**config.mk**
```make
export PLATFORM = asap7
export DESIGN_NAME = snake_fb_scheduler
export DESIGN_NICKNAME = d
export VERILOG_FILES = /design/src/rtl/snake_pkg.sv /design/src/rtl/snake_fb_addr.sv /design/src/rtl/snake_fb_scheduler.sv
export SDC_FILE = /design/constraint.sdc
export NUM_CORES = 1
export LEC_CHECK = 0
export BUFFER_PORTS_ARGS = -buffer_cell BUFx3_ASAP7_75t_R
export CAP_MARGIN = 40
export CORE_MARGIN = 1.5
export CORE_UTILIZATION = 54
export CORNER = WC
export CTS_CLUSTER_SIZE = 8
export DETAILED_ROUTE_END_ITERATION = 12
export GPL_TIMING_DRIVEN = 1
export PLACE_DENSITY = 0.89
export SKIP_CTS_REPAIR_TIMING = 1
export SYNTH_ARGS = -nofsm -noshare
export SYNTH_HDL_FRONTEND = slang
export SYNTH_HIERARCHICAL = 1
export SYNTH_MINIMUM_KEEP_SIZE = 0
export SYNTH_SLANG_ARGS = --single-unit
```
**constraint.sdc**
```tcl
# times in ps, capacitances in fF
create_clock -name px_clk -period 1030 [get_ports px_clk]
set_input_delay 206 -clock px_clk [delete_from_list [all_inputs] [get_ports px_clk]]
set_output_delay 206 -clock px_clk [all_outputs]
set_load 3 [all_outputs]
```
**src/rtl/snake_pkg.sv**
```systemverilog
// snake_pkg: cell codes, scheduler FSM state encodings and the game-state
// helper shared by the framebuffer scheduler files.
package snake_pkg;
  typedef logic [2:0] cell_t;
  localparam cell_t C_EMPTY = 3'd0;
  localparam cell_t C_BODY  = 3'd1;
  localparam cell_t C_HEAD  = 3'd2;
  localparam cell_t C_FOOD  = 3'd3;
  localparam cell_t C_TAIL  = 3'd4;
  localparam logic [2:0] S_IDLE     = 3'd0;
  localparam logic [2:0] S_CLEAR    = 3'd1;
  localparam logic [2:0] S_SEG_REQ  = 3'd2;
  localparam logic [2:0] S_SEG_WAIT = 3'd3;
  localparam logic [2:0] S_HEAD     = 3'd4;
  localparam logic [2:0] S_FOOD     = 3'd5;
  localparam logic [2:0] S_DONE     = 3'd6;
  // Only states 01 and 10 have a snake on screen.
  function automatic logic is_play(input logic [1:0] st);
    return st == 2'b01 || st == 2'b10;
  endfunction
endpackage

```
**src/rtl/snake_fb_addr.sv**
```systemverilog
// snake_fb_addr: registered cell-to-framebuffer address (y*GRID_W+x) with
// an off-grid check that suppresses the write enable.
module snake_fb_addr
  import snake_pkg::*;
#(
  parameter int GRID_W = 60,
  parameter int GRID_H = 40,
  parameter int X_BITS = 6,
  parameter int Y_BITS = 6,
  parameter int FB_AW  = 12
) (
  input  logic              px_clk,
  input  logic              rst_n,
  input  logic              i_vld,
  input  logic [X_BITS-1:0] i_x,
  input  logic [Y_BITS-1:0] i_y,
  input  cell_t             i_code,
  output logic              o_we,
  output logic [FB_AW-1:0]  o_addr,
  output cell_t             o_code
);
  logic w_in_grid;
  assign w_in_grid = 32'(i_x) < GRID_W && 32'(i_y) < GRID_H;
  always_ff @(posedge px_clk or negedge rst_n)
    if (!rst_n) begin
      o_we   <= 1'b0;
      o_addr <= '0;
      o_code <= C_EMPTY;
    end else begin
      o_we <= i_vld && w_in_grid;
      if (i_vld) begin
        o_addr <= FB_AW'(i_y) * FB_AW'(GRID_W) + FB_AW'(i_x);
        o_code <= i_code;
      end
    end
endmodule

```
**src/rtl/snake_fb_scheduler.sv**
```systemverilog
// snake_fb_scheduler: per-frame framebuffer rebuild (clear, body, head, food).
// Define SNAKE_FB_SCHED_STATS_EN to add saturating frame/skip counters.
module snake_fb_scheduler
  import snake_pkg::*;
#(
  parameter int GRID_W    = 60,
  parameter int GRID_H    = 40,
  parameter int X_BITS    = 6,
  parameter int Y_BITS    = 6,
  parameter int S_LEN_W   = 8,
  parameter int S_ADDR_W  = 8,
  parameter int Q_TIMEOUT = 15,
  localparam int FB_AW    = $clog2(GRID_W * GRID_H)
) (
  input  logic                px_clk,
  input  logic                rst_n,
  input  logic                frame_start,
  input  logic [1:0]          state,
  input  logic [S_LEN_W-1:0]  len,
  input  logic [X_BITS-1:0]   hx,
  input  logic [Y_BITS-1:0]   hy,
  input  logic [X_BITS-1:0]   fx,
  input  logic [Y_BITS-1:0]   fy,
  output logic                q_req,
  output logic [S_ADDR_W-1:0] q_addr,
  input  logic                q_vld,
  input  logic [X_BITS-1:0]   q_x,
  input  logic [Y_BITS-1:0]   q_y,
  output logic                fb_we,
  output logic [FB_AW-1:0]    fb_waddr,
  output logic [2:0]          fb_wdata,
  output logic                busy,
  output logic                done,
  output logic                overrun
`ifdef SNAKE_FB_SCHED_STATS_EN
  ,
  output logic [15:0]         frame_cnt,
  output logic [15:0]         skip_cnt
`endif
);
  localparam int T_W = $clog2(Q_TIMEOUT + 1);
  localparam logic [X_BITS-1:0] X_LAST = X_BITS'(GRID_W - 1);
  localparam logic [Y_BITS-1:0] Y_LAST = Y_BITS'(GRID_H - 1);
  localparam logic [T_W-1:0]    T_LAST = T_W'(Q_TIMEOUT - 1);
  logic [2:0]          r_fsm;
  logic [1:0]          r_state;
  logic [S_LEN_W-1:0]  r_len, r_idx;
  logic [X_BITS-1:0]   r_hx, r_fx, r_cx;
  logic [Y_BITS-1:0]   r_hy, r_fy, r_cy;
  logic [T_W-1:0]      r_tmr;
  logic                r_busy, r_done, r_overrun, r_q_req;
  logic [S_ADDR_W-1:0] r_q_addr;
  logic [2:0]          w_nxt;
  logic                w_accept, w_clr_end, w_skip, w_wr_vld;
  logic [X_BITS-1:0]   w_wr_x;
  logic [Y_BITS-1:0]   w_wr_y;
  cell_t               w_wr_code;
  assign w_accept  = frame_start && (r_fsm == S_IDLE || r_fsm == S_DONE);
  assign w_clr_end = r_cx == X_LAST && r_cy == Y_LAST;
  assign w_skip    = !q_vld && r_tmr == T_LAST;
  always_comb begin
    w_nxt = S_IDLE;
    case (r_fsm)
      S_IDLE, S_DONE: w_nxt = frame_start ? S_CLEAR : S_IDLE;
      S_CLEAR:        w_nxt = !w_clr_end ? S_CLEAR : is_play(r_state) ? S_SEG_REQ : S_DONE;
      S_SEG_REQ:      w_nxt = r_idx < r_len ? S_SEG_WAIT : S_HEAD;
      S_SEG_WAIT:     w_nxt = (q_vld || w_skip) ? S_SEG_REQ : S_SEG_WAIT;
      S_HEAD:         w_nxt = S_FOOD;
      S_FOOD:         w_nxt = S_DONE;
      default:        w_nxt = S_IDLE;
    endcase
  end
  // Every framebuffer write funnels through one address unit; later writes win.
  always_comb begin
    w_wr_vld  = 1'b0;
    w_wr_x    = r_cx;
    w_wr_y    = r_cy;
    w_wr_code = C_EMPTY;
    case (r_fsm)
      S_CLEAR: w_wr_vld = 1'b1;
      S_SEG_WAIT: begin
        w_wr_vld  = q_vld;
        w_wr_x    = q_x;
        w_wr_y    = q_y;
        w_wr_code = r_idx == r_len - S_LEN_W'(1) ? C_TAIL : C_BODY;
      end
      S_HEAD: begin
        w_wr_vld  = 1'b1;
        w_wr_x    = r_hx;
        w_wr_y    = r_hy;
        w_wr_code = C_HEAD;
      end
      S_FOOD: begin
        w_wr_vld  = 1'b1;
        w_wr_x    = r_fx;
        w_wr_y    = r_fy;
        w_wr_code = C_FOOD;
      end
      default: ;
    endcase
  end
  always_ff @(posedge px_clk or negedge rst_n)
    if (!rst_n) begin
      r_fsm     <= S_IDLE;
      r_state   <= '0;
      r_len     <= '0;
      r_hx      <= '0;
      r_hy      <= '0;
      r_fx      <= '0;
      r_fy      <= '0;
      r_cx      <= '0;
      r_cy      <= '0;
      r_idx     <= '0;
      r_tmr     <= '0;
      r_busy    <= 1'b0;
      r_done    <= 1'b0;
      r_overrun <= 1'b0;
      r_q_req   <= 1'b0;
      r_q_addr  <= '0;
    end else begin
      r_fsm  <= w_nxt;
      r_busy <= !(w_nxt == S_IDLE || w_nxt == S_DONE);
      r_done <= w_nxt == S_DONE;
      if (frame_start && r_busy) r_overrun <= 1'b1;
      if (w_accept) begin
        r_state <= state;
        r_len   <= len;
        r_hx    <= hx;
        r_hy    <= hy;
        r_fx    <= fx;
        r_fy    <= fy;
        r_cx    <= '0;
        r_cy    <= '0;
      end
      if (r_fsm == S_CLEAR) begin
        r_cx  <= r_cx == X_LAST ? '0 : r_cx + X_BITS'(1);
        r_cy  <= r_cx == X_LAST ? r_cy + Y_BITS'(1) : r_cy;
        r_idx <= S_LEN_W'(1);
      end
      if (r_fsm == S_SEG_REQ && w_nxt == S_SEG_WAIT) begin
        r_q_req  <= 1'b1;
        r_q_addr <= S_ADDR_W'(r_idx);
        r_tmr    <= '0;
      end
      if (r_fsm == S_SEG_WAIT) begin
        r_tmr <= r_tmr + T_W'(1);
        if (w_nxt == S_SEG_REQ) begin
          r_q_req <= 1'b0;
          r_idx   <= r_idx + S_LEN_W'(1);
        end
      end
    end
  snake_fb_addr #(
    .GRID_W(GRID_W), .GRID_H(GRID_H), .X_BITS(X_BITS), .Y_BITS(Y_BITS), .FB_AW(FB_AW)
  ) u_addr (
    .px_clk (px_clk),
    .rst_n  (rst_n),
    .i_vld  (w_wr_vld),
    .i_x    (w_wr_x),
    .i_y    (w_wr_y),
    .i_code (w_wr_code),
    .o_we   (fb_we),
    .o_addr (fb_waddr),
    .o_code (fb_wdata)
  );
  assign q_req   = r_q_req;
  assign q_addr  = r_q_addr;
  assign busy    = r_busy;
  assign done    = r_done;
  assign overrun = r_overrun;
`ifdef SNAKE_FB_SCHED_STATS_EN
  logic [15:0] r_frame_cnt, r_skip_cnt;
  always_ff @(posedge px_clk or negedge rst_n)
    if (!rst_n) begin
      r_frame_cnt <= '0;
      r_skip_cnt  <= '0;
    end else begin
      if (r_done && r_frame_cnt != '1) r_frame_cnt <= r_frame_cnt + 16'd1;
      if (r_fsm == S_SEG_WAIT && w_skip && r_skip_cnt != '1) r_skip_cnt <= r_skip_cnt + 16'd1;
    end
  assign frame_cnt = r_frame_cnt;
  assign skip_cnt  = r_skip_cnt;
`endif
endmodule

```
---- Word level (Yosys, flattened, before mapping) ----
Cells that the tools add are included.
cells by class
  $add $sub $neg .......................... 6
  $mul .................................... 1
  magnitude comparators ................... 3
  eq/ne operators ......................... 16
  muxes and demuxes ....................... 24
  reductions and logical operators ........ 20
operator list
  cell                  number
  $pmux 6 s3            2
  $mux 6                5
  $mux 8                3
  $pmux 3 s6            1
  $add 12x6->12         1
  $add 6x1->6 const B   2
  $eq 3x2->1 const B    4
  $eq 3x3->1 const B    4
  $eq 6x6->1 const B    2
  $lt 6x6->1 const B    2
  $mux 3                4
  $mul 6x4->10 const B  1
  $pmux 3 s3            1
  $add 8x1->8 const B   1
  $eq 8x8->1            1
  $lt 8x8->1            1
  $mux 4                2
  $sub 8x1->8 const B   1
  $logic_and 1x1->1     7
  $logic_not 3->1       2
  $mux 1                5
  $add 4x1->4 const B   1
  $eq 4x4->1 const B    1
  $logic_or 1x1->1      4
  other kinds (10)      12
word-level totals
  bits in registers ....................... 89
  input bits .............................. 50
  logic and storage cells ................. 89

---- Depth between registers and ports, before layout ----
Gate-level depths: netlist of the first run.
  depth in word-level cells ............... 10
  depth in mapped cells ................... 18
  gate-level depth less buffers ........... 15

---- Hierarchy ----
The synthesis of the first run kept the hierarchy.
by module, submodules not included
  module              times used  cells each  area an instance (sq um)
  snake_fb_scheduler  1           464         63.190
  snake_fb_addr       1           158         20.616

---- Worst setup path after synthesis of the first run ----
OpenSTA, ideal clock, no wires.
  path type ............................... register -> register
  from .................................... register r_fsm[0]
  to ...................................... register u_addr.o_addr[10]
  library setup time ...................... 34.1 ps
  arrival time ............................ 977.0 ps
  data required time ...................... 995.9 ps
  slack ................................... 18.9 ps
  cell stages (with the launch flop) ...... 19
  buffers on the path ..................... 4
  clock period less this slack ............ 1011.1 ps
  cells stage by stage .................... DFFASRHQNx1 BUFx2 INVx1 BUFx2 AND3x1 BUFx2 AO32x1 AOI21x1 BUFx3 INVx1 FAx1 INVx1 FAx1 XNOR2x2 AND4x1 OA21x2 XNOR2x2 XNOR2x1 AO21x2
on the way
  word-level cells in the longest chain between the ends .. 4
  elaborated cells between the ends (all ways) .. 10
  those cells by class .................... 1 x add/sub; 1 x mul; 4 x eq/ne; 3 x mux; 1 x reduce/logical
RTL lines
  element                                   line                       text
  start: declaration                        snake_fb_scheduler.sv:45   logic [2:0] r_fsm;
  start signal: assignment                  snake_fb_scheduler.sv:121  r_fsm <= w_nxt;
  $eq 3x3->1 or $eq 3x2->1 (tied branches)  snake_fb_scheduler.sv:79   case (r_fsm)
  $pmux 6 s3 *                              snake_fb_scheduler.sv:79
  net w_wr_y[3]                             snake_fb_scheduler.sv:56   logic [Y_BITS-1:0] w_wr_y;
  $mul 6x4->10 *                            snake_fb_addr.sv:32        o_addr <= FB_AW'(i_y) * FB_AW'(GRID_W) + FB_AW'(i_x);
  $add 12x6->12 *                           snake_fb_addr.sv:32
  end signal: assignment                    snake_fb_addr.sv:32
  end: declaration                          snake_fb_addr.sv:19        output logic [FB_AW-1:0] o_addr,
Mark *: on every way through the listed nets, which the timed path passes. The rest lies on a longest branch.
A chain may end at the register's enable or synchronous reset.

---- Worst setup path after layout of the first run ----
  from .................................... register r_fsm[1]
  to ...................................... register u_addr.o_addr[9]
The elaborated chain is that of the path after synthesis.

==> impl_metrics.py, run 1 <==
metrics = {
    "clock_tree": {
        "clockBufferDepth": 2,
        "htree_levels": 3,
        "tritoncts": "done",
        "cts_root_buffer": "BUFx4",
        "clock_sinks": 89,
        "clock_latency_ps": 99,
        "clkSlewWorstSetupHoldPaths_ps": 40,
        "cts_buffers": 9,
    },
    "yosys": {
        "ys_ff_latch": 89,
        "synth_ff_type": "DFFASRHQNx1",
        "ys.warnings.count": 33,
        "synthCells": 622,
        "synth_area_leader_cell": "DFFASRHQNx1",
        "synth_top_area_share": 0.4026,
        "ys_async_sr_fraction": 1.000,
        "yosys.cell_types.count": 45,
        "syn_area_per_cell_um2": 0.1347,
        "syn_area_um2": 83.81,
        "seq_area_frac_synth": 0.4026,
        "synth_top_cells_by_area": "DFFASRHQNx1, AO21x1, INVx1",
    },
    "sta": {
        "drv_slew": 0,
        "relSlewSlack": 0.2351,
        "fin_setup_tns_ps": 0,
        "finalSetupViolations": 0,
        "worst_slew_pin_slew_ps": 244.8,
        "period_share": 0.9551,
        "hold_violations": 0,
        "finalCriticalPeriod_ps": 983.8,
        "fmax_ghz": 1.016,
        "rsz0062_at_grt": "false",
        "fin_skew_ps": 8.329,
    },
    "placement": {
        "place_congestion": 0.5674,
        "port_buffers": 77,
        "placed_cell_area_um2": 94.57,
        "hpwlAfterDp_um": 1325,
    },
    "die": {
        "pin_count": 78,
        "die_x_um": 15.46,
        "core_area_um2": 150.9,
        "dieArea_um2": 238.9,
        "rows": 45,
        "die_h_um": 15.46,
        "initial_core_util": 0.5554,
    },
    "power_and_ir_drop": {
        "p_leak_nw": 1241,
        "ir_drop_uv": 465.5,
        "powerDensity_mw_per_mm2": 1159,
    },
    "worst_setup_path": {
        "r2r-start": "r_fsm[1]",
        "start_kind": "flop",
        "crit_type": "reg -> reg",
        "cp-startpoint": "r_fsm[1]",
        "cp-end-kind": "flop",
        "required_ps": 1099,
        "cp_max_fo": 12,
        "arrival_ps": 1053,
    },
    "layout": {
        "fin_area_um2": 96.33,
        "antenna_cells": 0,
        "area_growth_pct": 14.94,
        "n_fill_cell": 762,
        "mostFrequentLayoutCells": "DFFASRHQNx1, TIEHIx1, INVx1, BUFx3, AO21x1",
        "final_util": 0.6384,
        "fin_nets": 828,
        "drive_gt1_frac": 0.3174,
    },
    "global_routing": {
        "grt_pass1_vias": 5425,
        "grt_pass1_wl_um": 2710,
        "overflow": 0,
        "grt_usage": 0.08499,
        "grt_max_degree": 66,
    },
    "job": {
        "maxCapViolations": 0,
    },
    "route": {
        "remaining_drc_errors": 0,
        "drtIter0Drc": 256,
        "wl_um": 1687,
        "vias": 6062,
        "antenna_left": 0,
        "via_per_inst": 7.008,
        "wl_per_cell_um": 1.950,
        "first_pass_iters": 5,
    },
    "hold_path": {
        "hold_path.class": "reg -> reg",
        "worstHoldStart": "q_req",
    },
    "run_status": {
        "status": "finished, final reports clean",
    },
}
[cell usage after synthesis, types with 9 or more instances]
cell and count:
AND2x2 42, AND3x1 16, AND4x1 11, AO21x1 72, AO32x1 12, AOI21x1 10
BUFx2 31, DFFASRHQNx1 89, INVx1 87, NAND2x1 28, NOR2x1 42, OA211x2 16
OA21x2 27, OAI21x1 11, OR2x2 9, OR3x1 18, XNOR2x2 12, XOR2x2 10
[metrics by stage]
stage	hold WS (ps)	setup slack, ps	std cells	power (W)
after floorplan	80.33	18.89	709	0.00005963
after global placement	83.68	103.0	849	0.00006477
after detailed placement	88.50	68.15	849	0.00006482
after CTS	87.64	61.42	865	0.0001121
after global routing	89.95	15.27	865	0.0001151
final	86.28	46.20	865	0.0001117
[routing by layer]
layer	part of all wire	vias up	global-route usage	wire, um
M2	0.36	3256	0.2016	602
M5	0.030	0	0.02673	51
M1	-	2280	-	-
M6	0	0	0	0
M4	0.13	47	0.02273	213
M7	0	-	0	0
M3	0.49	479	0.1648	820
[flip-flops by register name, summed over array words and instances (netlist names), 2 cells and up]
register / flops
u_addr/o_addr: 12
q_addr: 8
r_idx: 8
r_len: 8
r_cx: 6
r_cy: 6
r_fx: 6
r_fy: 6
r_hx: 6
r_hy: 6
r_tmr: 4
r_fsm: 3
u_addr/o_code: 3
r_state: 2
[kinds of logic after synthesis]
| kind of cell | synth area share |
|---|---|
| DFF | 0.4026 |
| adders and majority gates | 0.03201 |
| and+or+nand+nor | 0.2077 |
| other | 0.001044 |
| buffers and inverters | 0.08699 |
| AOI/OAI and AO/OA | 0.2234 |
| xor gates and xnor gates | 0.04628 |
[final cells by class]
cell class / count / area (um^2) / share of cell area
Inverter: 90 / 3.980 / 0.04132
Tap cell: 90 / 2.624 / 0.02724
Tie cell: 89 / 3.893 / 0.04041
Multi-Input combinational cell: 402 / 42.69 / 0.4432
Timing Repair Buffer: 89 / 7.640 / 0.07931
Sequential cell: 89 / 33.74 / 0.3502
Clock inverter: 5 / 0.4374 / 0.004541
Clock buffer: 11 / 1.327 / 0.01377
[worst paths after layout]
check | depth (start not counted) | endpoint | slack (ps)
max | 15 | u_addr/o_addr[9] | 46
min | 1 | q_req | 86
max reg2reg | 15 | u_addr/o_addr[9] | 46
min reg2reg | 1 | q_req | 86
max in group asynchronous | 2 | q_req | 672
min in group asynchronous | 1 | r_len[2] | 146
[power breakdown]
group / switching, W / internal (W)
Sequential: 0.00000000000000000000203 / 0.0000547
Combinational: 0.00000424 / 0.00000291
Clock: 0.0000278 / 0.0000207
[critical path: stages (launching register included)]
cell and delay [ps]:
DFFASRHQNx1 144, INVx2 51, AND3x1 87, AO32x1 64, AOI21x1 20, BUFx2 59, FAx1 94, INVx1 33
FAx1 81, INVx1 45, MAJx2 53, AO21x1 44, MAJx2 49, XOR2x2 59, AO21x1 34, AO31x2 32
Note: power is estimated with default switching activity, not from simulation.
==> run 2, diff against run 1 <==
--- a/config.mk
+++ b/config.mk
@@ -8,12 +8,12 @@
 export BUFFER_PORTS_ARGS = -buffer_cell BUFx3_ASAP7_75t_R
 export CAP_MARGIN = 40
 export CORE_MARGIN = 1.5
-export CORE_UTILIZATION = 54
+export CORE_UTILIZATION = 50
 export CORNER = WC
 export CTS_CLUSTER_SIZE = 8
 export DETAILED_ROUTE_END_ITERATION = 12
 export GPL_TIMING_DRIVEN = 1
-export PLACE_DENSITY = 0.89
+export PLACE_DENSITY = 0.74
 export SKIP_CTS_REPAIR_TIMING = 1
 export SYNTH_ARGS = -nofsm -noshare
 export SYNTH_HDL_FRONTEND = slang
==> run 2 against run 1 <==
Fmax rose by 0.78%; hold slack improved by 0.52 ps; total power fell by 1.1%; largest power group unchanged.
==> impl_metrics.py, run 2 (synthesis results as in run 1) <==
metrics = {
    "run_status": {
        "status": "finished, final reports clean",
    },
    "global_routing": {
        "grt_pass1_wl_um": 2794,
        "grt_usage": 0.08492,
        "grt_max_degree": 56,
        "overflow": 0,
        "grt_pass1_vias": 5491,
    },
    "power_and_ir_drop": {
        "p_seq_frac": 0.497,
        "p_int_w": 0.00007604,
        "clockPowerShare": 0.429,
        "ir_drop_uv": 621.5,
        "combPwrFrac": 0.074,
        "p_leak_nw": 1239,
        "p_sw_frac": 0.3002,
        "powerDensity_mw_per_mm2": 1145,
        "switching_power_w": 0.00003315,
    },
    "route": {
        "wl_per_cell_um": 1.968,
        "via_per_inst": 6.962,
        "routed.top_layer": "M5",
        "drt-m2-wl_um": 670,
        "drtIter0Drc": 176,
        "remaining_drc_errors": 0,
        "first_pass_iters": 4,
        "wl_um": 1712,
        "vias": 6057,
        "antenna_left": 0,
        "routed-wl-m4_um": 192,
        "routed-wl-m3_um": 802,
    },
    "placement": {
        "pre_cts_slack_ps": 67.34,
        "place_congestion": 0.5873,
        "placed_cell_area_um2": 94.74,
        "port_buffers": 77,
        "hpwlAfterDp_um": 1335,
    },
    "sta": {
        "fmax_ghz": 1.024,
        "relSlewSlack": 0.2384,
        "finalSetupViolations": 0,
        "fin_ws_ps": 53.84,
        "period_share": 0.9477,
        "worst_slew_pin_slew_ps": 243.7,
        "rsz0062_at_grt": "false",
        "fin_setup_tns_ps": 0,
        "drv_slew": 0,
        "hold_violations": 0,
        "fin_skew_ps": 7.730,
        "finalCriticalPeriod_ps": 976.2,
    },
    "layout": {
        "n_fill_cell": 895,
        "area_growth_pct": 15.03,
        "largest_reg_flops": 12,
        "antenna_cells": 0,
        "drive_gt1_frac": 0.3183,
        "largest-register": "u_addr/o_addr",
        "fin_area_um2": 96.40,
        "fin_nets": 829,
        "mostFrequentLayoutCells": "DFFASRHQNx1, TIEHIx1, INVx1, BUFx3, AO21x1",
    },
    "worst_setup_path": {
        "start_kind": "flop",
        "cp-end-kind": "flop",
        "ff2ff_path_depth": 15,
        "crit_type": "reg -> reg",
        "arrival_ps": 1049,
        "cp_max_fo": 20,
        "r2r_slack_ps": 54,
        "r2r_end": "u_addr/o_addr[9]",
        "r2r-start": "r_fsm[0]",
        "required_ps": 1102,
    },
    "clock_tree": {
        "cts_root_buffer": "BUFx4",
        "clkSlewWorstSetupHoldPaths_ps": 42,
        "cts_buffers": 9,
        "tritoncts": "done",
        "clock_latency_ps": 99,
        "htree_levels": 3,
        "clockBufferDepth": 2,
        "clock_sinks": 89,
    },
    "die": {
        "pin_count": 78,
        "die_h_um": 15.95,
        "initial_core_util": 0.5117,
        "die_x_um": 15.95,
        "rows": 47,
        "dieArea_um2": 254.3,
        "core_area_um2": 163.8,
    },
    "job": {
        "maxCapViolations": 0,
    },
    "hold_path": {
        "min_to": "q_req",
        "worstHoldStart": "q_req",
        "hold_path.class": "reg -> reg",
        "hold_path_depth": 1,
    },
}
==> run 2: metal layers <==
metal	vias to the layer above	global-route usage
M1	2283	-
M2	3295	0.2119
M3	430	0.1587
M4	49	0.02326
M5	0	0.02279
M6	0	0
M7	-	0
==> run 2: per-stage QoR <==
step	hold WS, ps	utilization	power, W	cells
2_1_floorplan	80.33	-	0.00005963	709
3_3_place_gp	87.40	0.5785	0.00006484	854
3_5_place_dp	86.84	0.5785	0.00006486	854
4_1_cts	86.13	0.5886	0.0001111	870
5_1_grt	89.53	0.5886	0.0001138	870
6_report	86.80	0.5886	0.0001104	870
==> run 2: layout make-up <==
type / count / area (um^2) / share of cell area
sequential: 89 / 33.74 / 0.3500
clock inverter: 5 / 0.4666 / 0.004840
multi-input combinational: 402 / 42.69 / 0.4428
clock buffer: 11 / 1.196 / 0.01240
tie: 89 / 3.893 / 0.04038
tap: 94 / 2.741 / 0.02843
timing repair buffer: 90 / 7.698 / 0.07985
inverter: 90 / 3.980 / 0.04129
==> run 2: worst max path at each step <==
stage / from / end / slack, ps / depth (start not counted)
floorplan: r_fsm[0] / u_addr/o_addr[10] / 19 / 18
global placement: r_fsm[1] / u_addr/o_addr[9] / 90 / 15
detailed placement: r_fsm[0] / u_addr/o_addr[9] / 67 / 15
CTS: r_fsm[0] / u_addr/o_addr[9] / 61 / 15
global route: r_fsm[1] / u_addr/o_addr[9] / 9 / 15
finish: r_fsm[0] / u_addr/o_addr[9] / 54 / 15
==> run 2: power by group through the flow <==
stage / clock network [W] / registers, W / logic, W
after global routing: 0.0000503 / 0.0000549 / 0.00000868
final: 0.0000474 / 0.0000549 / 0.00000814
after detailed placement: 0 / 0.0000567 / 0.00000812
after floorplan: 0 / 0.0000567 / 0.00000290
after global placement: 0 / 0.0000567 / 0.00000810
after CTS: 0.0000481 / 0.0000549 / 0.00000812
==> run 2: worst max-delay path: stages, from the launching register on <==
cell	delay, ps
DFFASRHQNx1	132
INVx1	32
BUFx2	72
AO21x1	47
AO32x1	50
AOI21x1	80
INVx2	42
FAx1	93
INVx1	29
FAx1	109
BUFx2	62
AO22x1	42
OA21x2	41
XOR2x2	55
AO21x1	28
AO31x2	31
==> run 3, diff against run 2 <==
--- a/config.mk
+++ b/config.mk
@@ -8,12 +8,12 @@
 export BUFFER_PORTS_ARGS = -buffer_cell BUFx3_ASAP7_75t_R
 export CAP_MARGIN = 40
 export CORE_MARGIN = 1.5
-export CORE_UTILIZATION = 50
+export CORE_UTILIZATION = 45
 export CORNER = WC
 export CTS_CLUSTER_SIZE = 8
 export DETAILED_ROUTE_END_ITERATION = 12
 export GPL_TIMING_DRIVEN = 1
-export PLACE_DENSITY = 0.74
+export PLACE_DENSITY_LB_ADDON = 0.05
 export SKIP_CTS_REPAIR_TIMING = 1
 export SYNTH_ARGS = -nofsm -noshare
 export SYNTH_HDL_FRONTEND = slang
==> run 3 against run 2 <==
Total power down 0.86%; hold slack worse by 0.37 ps; sequential share of layout area down 0.10 points; final cell count up 0.80%; flip-flop and latch count unchanged; register-to-register slack better by 12 ps; critical endpoint is now u_addr/o_addr[10].
==> impl_metrics.py, run 3 (synthesis results as in run 1) <==
metrics = {
    "worst_setup_path": {
        "r2r_end": "u_addr/o_addr[10]",
        "start_kind": "flop",
        "cp_max_fo": 19,
        "cp-end-kind": "flop",
        "crit_type": "reg -> reg",
        "cp-startpoint": "r_fsm[1]",
        "slowest_delay_ps": 172,
        "r2r_slack_ps": 65,
        "required_ps": 1099,
        "arrival_ps": 1034,
        "path_cells": "BUFx3 > OR3x1 > AND2x2 > AOI21x1 > INVx1 > FAx1 > INVx1 > FAx1 > XNOR2x2 > AND4x1 > OA21x2 > XNOR2x2 > XNOR2x1 > AO21x2",
        "ff2ff_path_depth": 14,
        "crit_buf_inv": 3,
        "critPathTopFamily": "adder cells",
        "slowest_stage": "FAx1",
        "r2r-start": "r_fsm[1]",
    },
    "placement": {
        "pre_cts_slack_ps": 81.24,
        "hpwlAfterDp_um": 1365,
        "place_congestion": 0.5576,
        "placed_cells": 861,
        "port_buffers": 77,
    },
    "die": {
        "pin_count": 78,
        "die_h_um": 16.65,
        "dieArea_um2": 277.1,
        "core_area_um2": 183.7,
        "initial_core_util": 0.4562,
        "rows": 50,
        "die_x_um": 16.65,
    },
    "layout": {
        "largest_reg_flops": 12,
        "area_growth_pct": 15.36,
        "mostFrequentLayoutCells": "DFFASRHQNx1, TIEHIx1, INVx1, BUFx3, AO21x1",
        "instances_no_fill": 877,
        "drive_gt1_frac": 0.3192,
        "largest-register": "u_addr/o_addr",
        "antenna_cells": 0,
        "fin_nets": 830,
    },
    "route": {
        "antenna_left": 0,
        "via_per_inst": 6.803,
        "drtIter0Drc": 148,
        "wl_um": 1749,
        "vias": 5966,
        "remaining_drc_errors": 0,
        "first_pass_iters": 3,
        "wl_per_cell_um": 1.994,
    },
    "sta": {
        "relSlewSlack": 0.2689,
        "fmax_ghz": 1.037,
        "fin_setup_tns_ps": 0,
        "fin_skew_ps": 7.814,
        "finalSetupViolations": 0,
        "drv_slew": 0,
        "period_share": 0.9365,
        "hold_violations": 0,
        "rsz0062_at_grt": "false",
        "finalCriticalPeriod_ps": 964.6,
        "worst_slew_pin_slew_ps": 234.0,
        "fin_ws_ps": 65.42,
    },
    "job": {
        "maxCapViolations": 0,
    },
    "global_routing": {
        "grt_usage": 0.07668,
        "grt_pass1_vias": 5358,
        "grt_pass1_wl_um": 2795,
        "grt_max_degree": 61,
        "overflow": 0,
    },
    "run_status": {
        "status": "finished, final reports clean",
    },
    "clock_tree": {
        "tritoncts": "done",
        "clkSlewWorstSetupHoldPaths_ps": 40,
        "clock_latency_ps": 96,
        "clockBufferDepth": 2,
        "cts_root_buffer": "BUFx4",
        "cts_buffers": 9,
        "clock_sinks": 89,
        "htree_levels": 3,
    },
    "power_and_ir_drop": {
        "ir_drop_uv": 469.2,
        "finalPower_w": 0.0001095,
        "powerDensity_mw_per_mm2": 1132,
        "p_leak_nw": 1244,
    },
    "hold_path": {
        "hold_path.class": "reg -> reg",
        "worstHoldStart": "q_req",
        "min_to": "q_req",
        "hold_path_depth": 1,
    },
}
[run 3: changes by cell type in the layout (fill, tap and decap cells not counted), sizes merged]
cell,change
BUF,+3
INV,-2
[run 3: report_power, final]
group	switching, W	internal [W]	leakage, nW	total, W
registers	0.00000000000000000000218	0.0000547	213	0.0000549
logic	0.00000421	0.00000291	1000	0.00000812
clock network	0.0000273	0.0000191	26.9	0.0000464
[run 3: metal layers]
metal,global-route usage,wire [um],vias to the layer above
M5,0.02121,44,0
M2,0.1963,766,3318
M4,0.02331,152,38
M1,-,-,2285
M3,0.1367,786,325
M6,0,0,0
M7,0,0,-
[run 3: cell type report]
class                   count  area [um^2]
clock buffers              13        1.341
clock inverters             3       0.2916
fillers                  1024        87.03
inverters                  90        3.980
multi-input cells         402        42.69
flip-flops and latches     89        33.74
well taps                 100        2.916
tie cells                  89        3.893
repair buffers             91        7.829
[run 3: worst max path at each step]
| stage | end | slack [ps] | cells past startpoint |
|---|---|---|---|
| 3_5_place_dp | u_addr/o_addr[10] | 81 | 14 |
| 4_1_cts | u_addr/o_addr[10] | 74 | 14 |
| 2_1_floorplan | u_addr/o_addr[10] | 19 | 18 |
| 5_1_grt | u_addr/o_addr[10] | 34 | 14 |
| 6_report | u_addr/o_addr[10] | 65 | 14 |
| 3_3_place_gp | u_addr/o_addr[10] | 94 | 14 |
[run 3: through the flow]
step,hold WS (ps),cell area (um^2),util
2_1_floorplan,80.33,87.61,-
3_3_place_gp,87.84,95.05,0.5174
3_5_place_dp,87.29,95.05,0.5174
4_1_cts,86.55,96.68,0.5263
5_1_grt,89.24,96.68,0.5263
6_report,86.44,96.68,0.5263
